==> src/rtl/reg_pipeline.sv <==
// reg_pipeline: DEPTH-stage valid/ready register pipeline with bubble collapsing.
//
// Every stage holds one data word plus a valid bit. A stage accepts new
// content whenever it is empty or the stage below it is accepting, so holes
// in the pipeline fill up even while the consumer is stalling. With a
// continuous stream and no back-pressure, one item passes per clock.
//
// Parameters
//   WIDTH  data width in bits (>= 1)
//   DEPTH  number of register stages (>= 1)
//   RESET  value loaded into every data stage on rst or clr
//
// Ports
//   clk        rising-edge clock
//   rst        asynchronous active-high reset
//   clr        synchronous clear; empties the pipeline, dominates transfers
//   in_valid   in_data is offered
//   in_data    data offered to stage 0
//   in_ready   stage 0 can accept this cycle (forced low while clr is high)
//   out_valid  last stage holds a valid item
//   out_data   data of the last stage
//   out_ready  consumer accepts out_data this cycle
//   count      number of valid stages
//
// Build option
//   REG_PIPELINE_COUNT_EN  when defined, count is a registered occupancy
//                          counter; otherwise count is tied to zero and no
//                          counter logic exists.

module reg_pipeline #(
  parameter int unsigned      WIDTH = 8,
  parameter int unsigned      DEPTH = 4,
  parameter logic [WIDTH-1:0] RESET = '0
) (
  input  logic                       clk,
  input  logic                       rst,
  input  logic                       clr,
  input  logic                       in_valid,
  input  logic [WIDTH-1:0]           in_data,
  output logic                       in_ready,
  output logic                       out_valid,
  output logic [WIDTH-1:0]           out_data,
  input  logic                       out_ready,
  output logic [$clog2(DEPTH+1)-1:0] count
);

  localparam int unsigned CW = $clog2(DEPTH + 1);

  logic [WIDTH-1:0] data_q [DEPTH];
  logic [DEPTH-1:0] valid_q;
  logic [DEPTH-1:0] ready;

  // ready_k = ~valid_k | ready_(k+1), ready_DEPTH = out_ready.
  // Unrolled from the output side with a running OR so that no bit of the
  // ready vector is read back while it is being built.
  always_comb begin : ready_chain
    logic acc;
    acc   = out_ready;
    ready = '0;
    for (int unsigned i = 0; i < DEPTH; i++) begin
      acc                = acc | ~valid_q[DEPTH-1-i];
      ready[DEPTH-1-i]   = acc;
    end
  end

  assign in_ready  = ready[0] & ~clr;
  assign out_valid = valid_q[DEPTH-1];
  assign out_data  = data_q[DEPTH-1];

  // Stage registers. Data only moves along with a valid item, so an empty
  // stage keeps whatever it last held.
  always_ff @(posedge clk or posedge rst) begin
    if (rst) begin
      valid_q <= '0;
      for (int unsigned i = 0; i < DEPTH; i++) begin
        data_q[i] <= RESET;
      end
    end else if (clr) begin
      valid_q <= '0;
      for (int unsigned i = 0; i < DEPTH; i++) begin
        data_q[i] <= RESET;
      end
    end else begin
      if (ready[0]) begin
        valid_q[0] <= in_valid;
        if (in_valid) begin
          data_q[0] <= in_data;
        end
      end
      for (int unsigned i = 1; i < DEPTH; i++) begin
        if (ready[i]) begin
          valid_q[i] <= valid_q[i-1];
          if (valid_q[i-1]) begin
            data_q[i] <= data_q[i-1];
          end
        end
      end
    end
  end

`ifdef REG_PIPELINE_COUNT_EN
  logic          push;
  logic          pop;
  logic [CW-1:0] count_q;

  assign push = in_valid & in_ready;
  assign pop  = out_valid & out_ready;

  // Push and pop together leave the occupancy unchanged. Push can only
  // happen with a free slot (or a simultaneous pop), and pop only with an
  // item present, so the counter stays within 0..DEPTH.
  always_ff @(posedge clk or posedge rst) begin
    if (rst) begin
      count_q <= '0;
    end else if (clr) begin
      count_q <= '0;
    end else if (push && !pop) begin
      count_q <= count_q + CW'(1);
    end else if (pop && !push) begin
      count_q <= count_q - CW'(1);
    end
  end

  assign count = count_q;
`else
  assign count = '0;
`endif

endmodule

==> config.mk <==
export PLATFORM = ihp-sg13g2
export DESIGN_NAME = reg_pipeline
export DESIGN_NICKNAME = d
export VERILOG_FILES = /design/src/rtl/reg_pipeline.sv
export SDC_FILE = /design/constraint.sdc
export NUM_CORES = 1
export LEC_CHECK = 0
export BUFFER_PORTS_ARGS = -buffer_cell sg13g2_buf_2
export CORE_MARGIN = 20
export CORE_UTILIZATION = 64
export CTS_BUF_LIST = sg13g2_buf_8
export CTS_CLUSTER_DIAMETER = 120
export DETAILED_ROUTE_END_ITERATION = 10
export GPL_TIMING_DRIVEN = 0
export PLACE_DENSITY = 0.93
export SYNTH_ARGS = -nofsm -noshare
export SYNTH_HDL_FRONTEND = slang
export SYNTH_SLANG_ARGS = --single-unit
==> constraint.sdc <==
create_clock -name clk -period 2.7 [get_ports clk]
set_clock_uncertainty 0.15 [all_clocks]
set_input_delay 0.405 -clock clk [delete_from_list [all_inputs] [get_ports clk]]
set_output_delay 0.405 -clock clk [all_outputs]
set_load 0.005 [all_outputs]
# Yosys cells after proc, flatten, opt, wreduce, memory -nomap -nowiden
# Index checks and enable logic that the tools add are counted.
# classes
n_reduce_logical	12
n_shift	0
magnitude_cmp	0
bitwise	10
n_mux	14
n_mul	0
n_addsub	0
n_eq_ne	0
div_mod_pow	0
# op_table
cell	n
8-bit 2-to-1 mux	8
32-bit 2-to-1 mux	1
2-bit nonzero test	8
2-bit AND reduction	4
1-bit inverter	5
1-bit 2-to-1 mux	4
4-bit 2-to-1 mux	1
1-bit bitwise OR	4
1-bit AND	1
# totals
regBits	36
romBits	0
n_memories	0
ramBits	0
word_cells	44
out_inout_bits	13
latchBits	0

# Logic depth before layout (Yosys ltp)
# Gate-level depths: netlist of run 1.
# depth
ltp_word	7
depth_mapped	5

# Least setup slack after synthesis of run 1
# Ideal clock, no wire load.
# synth_path
kind	input port to output port
start	in clr
end	out in_ready
arrival_ns	0.786
stages	4
setup_slack_ns	1.359
path_buffers	3
cell_sequence	buf_2 -> buf_2 -> buf_2 -> nor2b_1
# synth_between
elab_chain_cells	2
# synth_rtl
item	line	rtl
start, declared	37	input logic clr,
1-bit inverter	66	assign in_ready = ready[0] & ~clr;
1-bit AND	66	
end, declared	40	output logic in_ready,
# Every way passes these cells.

# Worst setup path after layout of run 1
# Ends and elaborated chain as after synthesis.

==> results.txt, run 1 <==
* Number of setup buffers added after CTS: 0
* Worst Setup SP: clr
- Measured against its own limit, the worst slew margin works out to 87.48%.
- In this run switching power makes up 15.59% of total power.
* Number of cells after detailed placement: 257
- Final layout net count: 281
* Net switching component of the power: 0.0001899 W
* Sequential cell area fraction in the yosys report: 50.13%
- After the flow finishes, the layout carries non-filler instances totaling 270.
- Cts repair resizes: 0
- Timing-limited maximum frequency: 542.5 MHz
* Die area: 13030 um2
- Result of the run: finished clean
* Gate count after technology mapping: between 200 and 250
* Row Count: 18
* Port Buf Inserts: 21
- Clock tree from TritonCTS: built
* Total half-perimeter wirelength after legalization and detailed placement: 5258 um
- Entering global routing, the biggest net connects 9 pins.
* Antenna Violating Nets Remaining: 0
- Number of global-route vias before repair: 1714
* Antenna diode count: 0
- Combinational cell fraction of total power: 6.4%
- Die height: 114.1 um
- Clock power frac: about a third
* Fraction of layout cells with a size suffix above 1: ~17%
- Worst min path class: flip-flop to flip-flop
- The first global-routing pass estimated ~11000 um of wire.
- STA classifies the critical path startpoint as a primary input.
- Number of buffers added by the clock tree synthesis step: 9
- Maximum fanout along the worst path: 8
- Global routing finished with a remaining overflow of 0.
- Total routed wirelength: 6910 um
- The flow inserted 0 tap cells.
- Count of state elements after synthesis: 36
- Most frequent cells in the layout: dfrbpq_1, buf_1, buf_2
* Initial DRC Count: 174
- Distinct cell type count after synthesis: 22
* Aggregate negative setup slack: 0 ns
- Antenna violations before repair: 0
- Counting along the longest clock path gives a buffer depth of 2.
- For this design, the CTS-stage hold fixing added 0 buffers.
- The smallest clock period supported by the final layout is computed as about 1.8 ns.
* Number of failing hold endpoints at the final stage: 0
* Mean instance size in the synthesized netlist: 16.52 um2
* Max IR drop VDD: ~1.9 mV
* Finish-stage setup viols: 0
* Worst setup EP type: output pin
- The cell area that synthesis handed to floorplanning was 3518 um2.
- DRT Pass-1 Iters: 4
* Sequential power share: about three fifths
* Average wire length per cell after detail routing: roughly 26 um
- The worst register-to-register path begins at valid_q[3]$_DFFE_PP0P_.
- Across all hold checks on the routed design, the worst slack comes to 0.1377 ns.
* Drt drc: 0
- At the pin with the least slew margin, the transition time is 0.3139 ns.
- Leaving out fill and tap cells, the most frequent cell in the layout is dfrbpq_1.
- Initial core utilization: 69.95%
- The analysis attributes to cell leakage a power of between 80 and 90 nW.
- The critical path in this run is classified as primary input to output pin.
- Max-cap violations in this run came to 0.
- Global placement routability congestion: 0.5064
* Arrival time of data at the critical path endpoint: 1.29 ns
- For this block, the via count after detailed routing is 1727.
* Source of the worst hold timing path: data_q[18]$_DFFE_PP0P_
- Counting the fill cells in the layout gives 216.
- Global-route usage over all layers: 7.914%
- The clock tree synthesis step divided the H-tree into 3 levels.
- Max Transition Viols Final: 0
* Int Pwr: 0.001029 W
- For this design, the sink count on the clock tree is 36.
* Clk pin slew, worst setup/hold paths: 0.03 ns
- Cell Pwr Density: around 300 nW/um2
- The later pin in the worst-skew pair is clocked with a latency of about 0.17 ns.
- Synthesis-to-layout area growth: 16.81%
- After detailed routing, the number of vias per cell comes to roughly 6.4.
- Cell at the root of the clock tree: buf_8
- Setup repair after global routing left no endpoint under its margin.
- Yosys Warn Count: 1
- The die is 114.1 um wide.
* Number of max-fanout violations in the final report: 0
* Required @ worst endpoint: 2.14 ns
- 26 I/O pins were placed.
- The final critical path takes up 68.27% of the cycle.
* Floorplan core area: 5030 um2
[flip-flops by register name, indices dropped and copies added, names as in the netlist]
register,flops
data_q,24
out_data,8
valid_q,4
[metrics by stage]
stage	worst slack, ns	util [%]	power, W	instance area (um2)
6_report	0.8568	81.71	0.001219	4110
5_1_grt	0.7777	81.71	0.001254	4110
4_1_cts	0.8626	81.71	0.001222	4110
3_5_place_dp	0.8618	77.06	0.0008322	3876
3_3_place_gp	1.038	74.03	0.0008231	3723
2_1_floorplan	1.312	-	0.0008054	3533
[synthesized netlist by cell type]
cell | instances | area [um2]
buf_2 | 8 | 72.58
a21o_1 | 8 | 101.6
nor2_1 | 2 | 14.52
nand3_1 | 24 | 217.7
a22oi_1 | 7 | 75.94
o21ai_1 | 17 | 154.2
tielo | 1 | 7.258
buf_1 | 12 | 87.09
and2_1 | 9 | 81.65
nand2b_2 | 1 | 14.52
a21oi_1 | 13 | 117.9
mux2_1 | 8 | 145.2
or4_1 | 7 | 101.6
nor4_1 | 2 | 21.77
inv_1 | 13 | 70.76
nand3b_1 | 9 | 114.3
buf_4 | 7 | 101.6
nand2_2 | 1 | 10.89
dfrbpq_1 | 36 | 1764
nand2_1 | 7 | 50.80
nand4_1 | 1 | 10.89
nor2b_1 | 20 | 181.4
[cell families after synthesis]
group	synth area share, %
other	0.2063
buffers and inverters	9.439
AND/OR/NAND/NOR	23.31
AO/OA/AOI/OAI	12.78
multiplexers	4.126
flip-flops	50.13
[path summary, 6_finish.rpt]
check	to	slack [ns]	cells past startpoint
setup reg to reg	data_q[31]$_DFFE_PP0P_	1.23	7
hold reg to reg	data_q[10]$_DFFE_PP0P_	0.14	2
setup / recovery	in_ready	0.86	8
max in group asynchronous	data_q[9]$_DFFE_PP0P_	1.38	5
min in group asynchronous	out_data[0]$_DFFE_PP0P_	0.45	3
hold / removal	data_q[10]$_DFFE_PP0P_	0.14	2
[power groups by stage]
| stage | combinational, W | sequential (W) | clock (W) |
|---|---|---|---|
| after floorplan | 0.0000521 | 0.000753 | 0 |
| after detailed placement | 0.0000772 | 0.000755 | 0 |
| final | 0.0000785 | 0.000750 | 0.000391 |
| after global placement | 0.0000683 | 0.000755 | 0 |
| after global routing | 0.0000848 | 0.000750 | 0.000419 |
| after CTS | 0.0000776 | 0.000749 | 0.000396 |
[routing by layer]
metal / vias up / global-route usage, % / wire length, um
Metal1: 865 / - / -
Metal5: - / 0 / 3
Metal2: 780 / 21.59 / 3571
Metal4: 2 / 0 / 415
Metal3: 80 / 11.36 / 2919
[critical path, cell delays in order]
cell	delay [ns]
buf_2	0.07
buf_2	0.09
buf_2	0.10
buf_1	0.17
buf_2	0.14
buf_1	0.18
nor2b_1	0.06
buf_2	0.08
[layout make-up]
| cell class | instances | area [um2] | area share (%) |
|---|---|---|---|
| clock inverter | 4 | 21.77 | 0.5298 |
| multi-input combinational | 136 | 1415 | 34.44 |
| sequential | 36 | 1764 | 42.91 |
| inverter | 13 | 70.76 | 1.722 |
| buffer | 27 | 261.3 | 6.358 |
| tie | 3 | 21.77 | 0.5298 |
| clock buffer | 9 | 212.3 | 5.166 |
| timing repair buffer | 42 | 342.9 | 8.344 |
Note: power is estimated with default switching activity, not from simulation.
==> run 2, diff against run 1 <==
--- a/config.mk
+++ b/config.mk
@@ -5,14 +5,15 @@
 export SDC_FILE = /design/constraint.sdc
 export NUM_CORES = 1
 export LEC_CHECK = 0
+export ABC_AREA = 1
 export BUFFER_PORTS_ARGS = -buffer_cell sg13g2_buf_2
 export CORE_MARGIN = 20
-export CORE_UTILIZATION = 64
+export CORE_UTILIZATION = 57
 export CTS_BUF_LIST = sg13g2_buf_8
 export CTS_CLUSTER_DIAMETER = 120
 export DETAILED_ROUTE_END_ITERATION = 10
 export GPL_TIMING_DRIVEN = 0
-export PLACE_DENSITY = 0.93
+export PLACE_DENSITY = 0.86
 export SYNTH_ARGS = -nofsm -noshare
 export SYNTH_HDL_FRONTEND = slang
 export SYNTH_SLANG_ARGS = --single-unit
==> constraint.sdc (replaced) <==
create_clock -name clk -period 1.8 [get_ports clk]
set_clock_uncertainty 0.15 [all_clocks]
set_input_delay 0.27 -clock clk [delete_from_list [all_inputs] [get_ports clk]]
set_output_delay 0.27 -clock clk [all_outputs]
set_load 0.005 [all_outputs]
==> run 2 against run 1 <==
Synthesized cell count fell by 16%. Largest power group unchanged. Clock power up 50%. Largest cell class unchanged. Critical endpoint is now data_q[18]$_DFFE_PP0P_. Sequential power increased by 48%. Routed wire length decreased by 32%. First-iteration DRC count decreased by 51%. Via count decreased by 27%. Critical path depth grew 2. Clock-buffer cell count unchanged.
==> results.txt, run 2 <==
* Die area: 12540 um2 (was 13030 um2)
- Critical path's top delay family: buffers and inverters (unchanged)
* Critical path startpoint category: primary input (unchanged)
* Stage delay of the slowest cell on the critical path: 0.17 ns (was 0.18 ns)
- Area of the mapped netlist: 2952 um2 (was 3518 um2)
- Final critical path time including I/O delays and setup: 1.432 ns
- Global-route wire length before repair: 7848 um (was 11020 um)
- Cell Pwr Density: 504.2 nW/um2 (was 296.5 nW/um2)
- Row Count: 18 (unchanged)
- Final design area excluding fillers: 3485 um2 (was 4110 um2)
* Total global routing overflow: 0 (unchanged)
- Initial DRC Count: 85 (was 174)
- Clock tree from TritonCTS: built (unchanged)
- Result of the run: finished clean (unchanged).
- Maximum number of pins on one net before global-route repair: 9 (unchanged)
- Aggregate negative setup slack: 0 ns (unchanged)
* DR vias/cell: 5.500 (was 6.396)
* Global placement routability congestion: 0.5076 (was 0.5064)
- Crit. path cell count: 10 (was 8)
- Count of state elements after synthesis: 36 (unchanged)
- The number of tap instances is 0 (unchanged).
* Number of flip-flops under the largest register name: 24 (unchanged)
* Reg with most FFs: data_q (unchanged)
* Maximum buffer depth of the clock tree: 2 (unchanged)
* Worst setup EP type: flip-flop (was output pin)
- Unrepaired setup endpoints after global routing: false (unchanged).
- Timing-limited maximum frequency: roughly 700 MHz
* Source of the worst hold timing path: in_data[2] (was data_q[18]$_DFFE_PP0P_)
- Cells traversed along the worst timing path: buf_16 -> buf_1 -> nor2b_2 -> buf_8 -> buf_1 -> nand2_2 -> buf_1 -> nand2_2 -> nand2_1 -> nand2_1 (was buf_2 -> buf_2 -> buf_2 -> buf_1 -> buf_2 -> buf_1 -> nor2b_1 -> buf_2)
* Number of failing hold endpoints at the final stage: 0 (unchanged)
- Most used standard cells in the synthesized netlist: nand2_1, dfrbpq_1, nand3_1 (was dfrbpq_1, nand3_1, nor2b_1).
* Area share of the largest cell type after synthesis: 59.74% (was 50.13%)
* Share of the clock period used by the worst path: 79.53%
- Worst Max-Slew Pin Slew: 0.2219 ns (was 0.3139 ns)
- The average cell area after synthesis is 16.49 um2 (was 16.52 um2).
- Final layout net count: 239 (was 281)
- The number of detailed-routing iterations run before antenna repair was 4 (unchanged).
* I/O pin count: 26 (unchanged)
- Maximum fanout along the worst path: 8 (unchanged)
* Clk pin slew, worst setup/hold paths: 0.03 ns (about the same)
- The final worst-path setup slack came to 0.3684 ns (was 0.8568 ns).
* WHS Path Cells: 3 (was 2)
- The clock latency of the later-clocked register in the worst-skew pair was 0.17 ns (about the same).
* Fillers: 239 (was 216)
* Antenna Violating Nets Remaining: 0 (unchanged)
- Placement-stage cell area: 3251 um2 (was 3876 um2)
- The via count of the first global-routing pass was 1272 (was 1714).
- Category of the most critical setup path: primary input to flip-flop (was primary input to output pin)
* Number of buffers inserted for hold repair after clock tree synthesis: 0 (unchanged)
* Yosys Warn Count: 1 (unchanged)
- The maximum vdd drop is 4.204 mV (was 1.948 mV).
* Required @ worst endpoint: 1.70 ns (was 2.14 ns)
* DIE WIDTH: 112.0 um (was 114.1 um)
- The clock tree root driver cell is buf_8 (unchanged).
* Fraction of layout cells with a size suffix above 1: 19.30% (was 17.41%)
- Floorplan core area: 4866 um2 (was 5030 um2)
* Top cell type by total area after synthesis: dfrbpq_1 (unchanged)
* Count of cells along the worst register-to-register path: 8 (was 7)
- The cell repeated most along the worst path is buf_1 (was buf_2).
- Sequential Area: 1764 um2 (unchanged)
- Gate count after technology mapping: 179 (was 213)
* Cts repair resizes: 0 (unchanged)
* Via count: 1254 (was 1727)
* Minimum hold slack: 0.1232 ns (was 0.1377 ns)
- The buffers inserted during post-CTS setup optimization came to 0 (unchanged).
- Hold Path Sink: data_q[26]$_DFFE_PP0P_ (was data_q[10]$_DFFE_PP0P_)
- The share of synthesized area occupied by flip-flops and latches was 59.74% (was 50.13%).
* Area used by multi-input combinational logic: 930.8 um2 (was 1415 um2)
* Combined buffer and inverter count along the critical path: 5 (was 7)
- Standard cell with the maximum stage delay on the critical path: buf_1 (unchanged)
- The global-route usage over all layers is 5.852% (was 7.914%).
- The endpoint of the worst register-to-register path is data_q[18]$_DFFE_PP0P_ (was data_q[31]$_DFFE_PP0P_).
- The beginning of the worst register-to-register path is valid_q[1]$_DFFE_PP0P_ (was valid_q[3]$_DFFE_PP0P_).
- The most common cell in the synthesized netlist is nand2_1 (was dfrbpq_1).
- The count of H-tree levels built during CTS came to 3 (unchanged).
* Initial core utilization: 60.66% (was 69.95%)
- The post-detailed-placement half-perimeter wirelength came to 3649 um (was 5258 um).
* Port Buf Inserts: 21 (unchanged)
- Die height: 112.0 um (was 114.1 um)
* Most frequent cells in the layout: nand2_1, dfrbpq_1, nand3_1 (was dfrbpq_1, buf_1, buf_2)
* Distinct cell type count after synthesis: 18 (was 22)
- The critical path arrival is 1.33 ns (was 1.29 ns).
* Number of max-fanout violations in the final report: 0 (unchanged)
- Total routed wirelength: 4670 um (was 6910 um)
- Worst setup slack after placement: 0.2193 ns (was 0.8618 ns)
- The primary flip-flop cell chosen by synthesis mapping was dfrbpq_1 (unchanged).
* Average wire length per cell after detail routing: 20.48 um (was 25.59 um)
* Antenna diode count: 0 (unchanged)
- The number of antenna violations at the first check in global routing is 0 (unchanged).
- Number of buffers added by the clock tree synthesis step: 9 (unchanged)
* Worst min path class: primary input to flip-flop (was flip-flop to flip-flop)
- Most area-consuming cells after synthesis: dfrbpq_1, nand2_1, nand3_1, inv_1, buf_1 (was dfrbpq_1, nand3_1, nor2b_1, o21ai_1, mux2_1)
* Synthesis-to-layout area growth: 18.07% (was 16.81%)
* Drt drc: 0 (unchanged)
- The final count of pins violating max slew was 0 (unchanged).
- Standby leakage power: 105.7 nW (was 82.87 nW)
- The final-report setup violation count is 0 (unchanged).
- Max cap viols: 0 (unchanged)
* Count of clock tree sinks: 36 (unchanged)
- The worst slew margin relative to its limit was 91.15% (was 87.48%).
- R2r setup slk: 0.45 ns (was 1.23 ns)
- The most frequent standard cell in the layout excluding fill and tap cells was nand2_1 (was dfrbpq_1).
* End-of-flow core utilization: 71.63% (was 81.71%)
[run 2: metrics by stage]
stage | instances | total power [W]
3_5_place_dp | 215 | 0.001181
3_3_place_gp | 202 | 0.001172
6_report | 228 | 0.001757
2_1_floorplan | 181 | 0.001157
5_1_grt | 228 | 0.001805
4_1_cts | 228 | 0.001767
[run 2: worst max path at each step]
stage / from / to
global placement: rst / out_data[3]$_DFFE_PP0P_
global route: clr / data_q[17]$_DFFE_PP0P_
floorplan: rst / data_q[10]$_DFFE_PP0P_
CTS: clr / data_q[19]$_DFFE_PP0P_
detailed placement: clr / data_q[19]$_DFFE_PP0P_
finish: clr / data_q[18]$_DFFE_PP0P_
[run 2: kinds of logic (layout without fill, tap and decap cells)]
logic type      after synthesis  in the layout  share of synthesized area (%)
simple gates                100            100                          27.54
flops                        36             36                          59.74
buf+inv                      30             77                          8.482
compound gates               12             12                          3.995
other cells                   1              3                         0.2459
[run 2: per-layer routing]
layer	global-route usage (%)	vias up	routed length [um]	share of wire [%]
Metal4	0	0	99	2.1
Metal5	0	-	0	0
Metal1	-	675	-	-
Metal3	7.648	25	1845	40
Metal2	17.06	554	2725	58
[run 2: worst register-to-register path: stages (launching register included)]
cell and delay (ns):
dfrbpq_1 0.20, nor2b_2 0.13, buf_8 0.09, buf_1 0.17, nand2_2 0.11, buf_1 0.16, nand2_2 0.11, nand2_1 0.08
nand2_1 0.04
[run 2: cell type report]
class	instances	share of cell area, %
tie cells	3	0.6247
inverters	16	2.499
clock buffers	9	6.091
plain buffers	14	4.685
repair buffers	34	8.173
flip-flops and latches	36	50.60
multi-input cells	112	26.70
clock inverters	4	0.6247
[run 2: power breakdown]
part           switching, W  internal [W]  total [W]
sequential       0.00000642       0.00110    0.00111
combinational     0.0000363     0.0000251  0.0000613
clock              0.000212      0.000373   0.000585
total              0.000255       0.00150    0.00176
==> run 3, diff against run 2 <==
==> constraint.sdc (replaced) <==
create_clock -name clk -period 1.4 [get_ports clk]
set_clock_uncertainty 0.15 [all_clocks]
set_input_delay 0.21 -clock clk [delete_from_list [all_inputs] [get_ports clk]]
set_output_delay 0.21 -clock clk [all_outputs]
set_load 0.005 [all_outputs]
==> run 3 against run 2 <==
First-iteration DRC count down 7.1%. Critical path type unchanged. Cell area barely moved. Non-clock buffer count unchanged. Die area stayed put. Global-route usage is the same. Setup slack worse by 0.28 ns. Critical path depth unchanged.
==> results.txt, run 3 (same netlist as run 2, synthesis figures left out) <==
- Critical path startpoint category: primary input (unchanged)
* Overall Power: 0.002262 W (was 0.001757 W)
- Row Count: 18 (unchanged)
* Clk pin slew, worst setup/hold paths: 0.02 ns (was 0.03 ns)
- The final sum of negative setup slack came to 0 ns (unchanged).
- Of the available clock period, the critical path in the final layout requires 93.73%.
- The worst slew margin relative to its limit is 91.24% (was 91.15%).
- The number of max-fanout violations in the final report came to 0 (unchanged).
- Max IR drop VDD: 5.418 mV (was 4.204 mV)
- Worst setup slack after placement: -0.1207 ns (was 0.2193 ns)
- Final critical path time including I/O delays and setup: 1.312 ns
* Initial DRC Count: 79 (was 85)
* Standby leakage power: 105.8 nW (was 105.7 nW)
- The number of flip-flops under the largest register name is 24 (unchanged).
- Antenna diode count: 0 (unchanged)
- Most frequent cells in the layout: nand2_1, dfrbpq_1, nand3_1 (unchanged)
- Final Worst Setup Slack: 0.08772 ns (was 0.3684 ns)
- Die height: 112.0 um (unchanged)
- DRT Pass-1 Iters: 4 (unchanged)
- Global-route usage over all layers: 5.852% (unchanged)
* DIE WIDTH: 112.0 um (unchanged)
- Well-Tap Cells: 0 (unchanged)
- Cell at the root of the clock tree: buf_8 (unchanged)
- Number of buffers inserted for hold repair after clock tree synthesis: 0 (unchanged)
- Max cap viols: 0 (unchanged)
* Maximum number of pins on one net before global-route repair: 9 (unchanged)
* Final standard cell count with taps included and fillers excluded: 228 (unchanged)
- The total length of routed Metal4 wires was 129 um (was 99 um).
* Antenna Violating Nets Remaining: 0 (unchanged)
* Via count: 1235 (was 1254)
* Timing-limited maximum frequency: 762.0 MHz
- Number of buffers added by the clock tree synthesis step: 9 (unchanged)
- The clock tree from TritonCTS was built (unchanged).
- Global-route wire length before repair: 7848 um (unchanged)
- Die area: 12540 um2 (unchanged)
* Metal2 Wirelength: 2689 um (was 2725 um)
- The power density over the cells came to 648.6 nW/um2 (was 504.2 nW/um2).
* Finish-stage setup viols: 0 (unchanged)
- The wire length per cell was 20.41 um (was 20.48 um).
- The required arrival time at the worst endpoint was 1.30 ns (was 1.70 ns).
* Total global routing overflow: 0 (unchanged)
- End-of-flow core utilization: 71.66% (was 71.63%)
* Worst min path class: primary input to flip-flop (unchanged)
* Worst Max-Slew Pin Slew: 0.2195 ns (was 0.2219 ns)
* Maximum fanout along the worst path: 8 (unchanged)
- The effective utilization at floorplan came to 60.66% (unchanged).
- The critical path arrival was 1.21 ns (was 1.33 ns).
- The number of antenna violations at the first check in global routing is 0 (unchanged).
- Drt drc: 0 (unchanged)
* Total Metal3 wirelength after detailed routing: 1830 um (was 1845 um)
- The maximum buffer depth of the clock tree was 2 (unchanged).
- The post-detailed-placement half-perimeter wirelength was 3649 um (unchanged).
- Fraction of layout cells with a size suffix above 1: 19.74% (was 19.30%)
- Result of the run: finished clean (unchanged)
- The final hold violation count is 0 (unchanged).
- Count of clock tree sinks: 36 (unchanged)
- The final routed wirelength across all metal layers came to 4653 um (was 4670 um).
- The area of the core came to 4866 um2 (unchanged).
- Unrepaired setup endpoints after global routing: false (unchanged)
* R2r setup slk: 0.11 ns (was 0.45 ns)
- Max Transition Viols Final: 0 (unchanged)
* Synthesis-to-layout area growth: 18.13% (was 18.07%)
- The critical path endpoint category was a flip-flop (unchanged).
* Most common cell after layout, fill and taps aside: nand2_1 (unchanged)
* Port Buf Inserts: 21 (unchanged)
- Number of cells after detailed placement: 215 (unchanged)
* Final layout net count: 239 (unchanged)
* Global placement routability congestion: 0.5076 (unchanged)
- The routed via count divided by cell count is 5.417 (was 5.500).
- The top routing layer in use is Metal5 (was Metal4).
* I/O pin count: 26 (unchanged)
* Category of the most critical setup path: primary input to flip-flop (unchanged)
* Number of global-route vias before repair: 1272 (unchanged)
* Later-pin clock latency in the skew report: 0.17 ns (about the same)
- The register with the highest flop count is data_q (unchanged).
* CTS H-Tree Depth: 3 (unchanged)
==> run 3: cell count changes in the layout (fill, tap and decap cells not counted) <==
cell and delta:
buf_2 +1, buf_1 -1
==> run 3: critical path, cell delays in order <==
cell and delay, ns:
buf_16 0.05, buf_1 0.18, nor2b_2 0.07, buf_8 0.08, buf_2 0.11, nand2_2 0.07
buf_1 0.16, nand2_2 0.16, nand2_1 0.06, nand2_1 0.05
==> run 3: routing by layer <==
metal | global-route usage, % | vias up
Metal1 | - | 677
Metal2 | 17.06 | 530
Metal3 | 7.648 | 26
Metal4 | 0 | 2
Metal5 | 0 | -
==> run 3: timing repair <==
| action | 4_1_cts | 5_1_grt |
|---|---|---|
| gates resized for setup | 0 | 1 |
| setup buffers | 0 | 0 |
| setup endpoints to repair | 0 | 8 |
==> run 3: layout make-up <==
type / count / area, um2
Inverter: 16 / 87.09
Tie cell: 3 / 21.77
Sequential cell: 36 / 1764
Multi-Input combinational cell: 112 / 930.8
Clock buffer: 9 / 212.3
Fill cell: 238 / 1379
Timing Repair Buffer: 34 / 286.7
Clock inverter: 4 / 21.77
Buffer: 14 / 163.3
==> run 3: stage by stage <==
stage          hold WS [ns]  instance area (um2)
2_1_floorplan        0.1158                 2967
3_3_place_gp         0.1254                 3157
3_5_place_dp         0.1284                 3251
4_1_cts             0.05629                 3485
5_1_grt             0.05390                 3487
6_report            0.06317                 3487
==> run 3: worst paths after layout <==
path | depth (start not counted) | from | endpoint
worst max-delay path | 10 | clr | data_q[19]$_DFFE_PP0P_
worst min-delay path | 3 | in_data[2] | data_q[26]$_DFFE_PP0P_
worst max register to register | 8 | valid_q[1]$_DFFE_PP0P_ | data_q[18]$_DFFE_PP0P_
worst min register to register | 2 | data_q[29]$_DFFE_PP0P_ | data_q[29]$_DFFE_PP0P_
max in group asynchronous | 4 | rst | data_q[26]$_DFFE_PP0P_
min in group asynchronous | 3 | rst | data_q[11]$_DFFE_PP0P_
==> run 3: power by group <==
group          switching [W]  internal, W   total, W
sequential        0.00000831      0.00142    0.00143
clock               0.000275     0.000479   0.000755
combinational      0.0000465    0.0000322  0.0000787
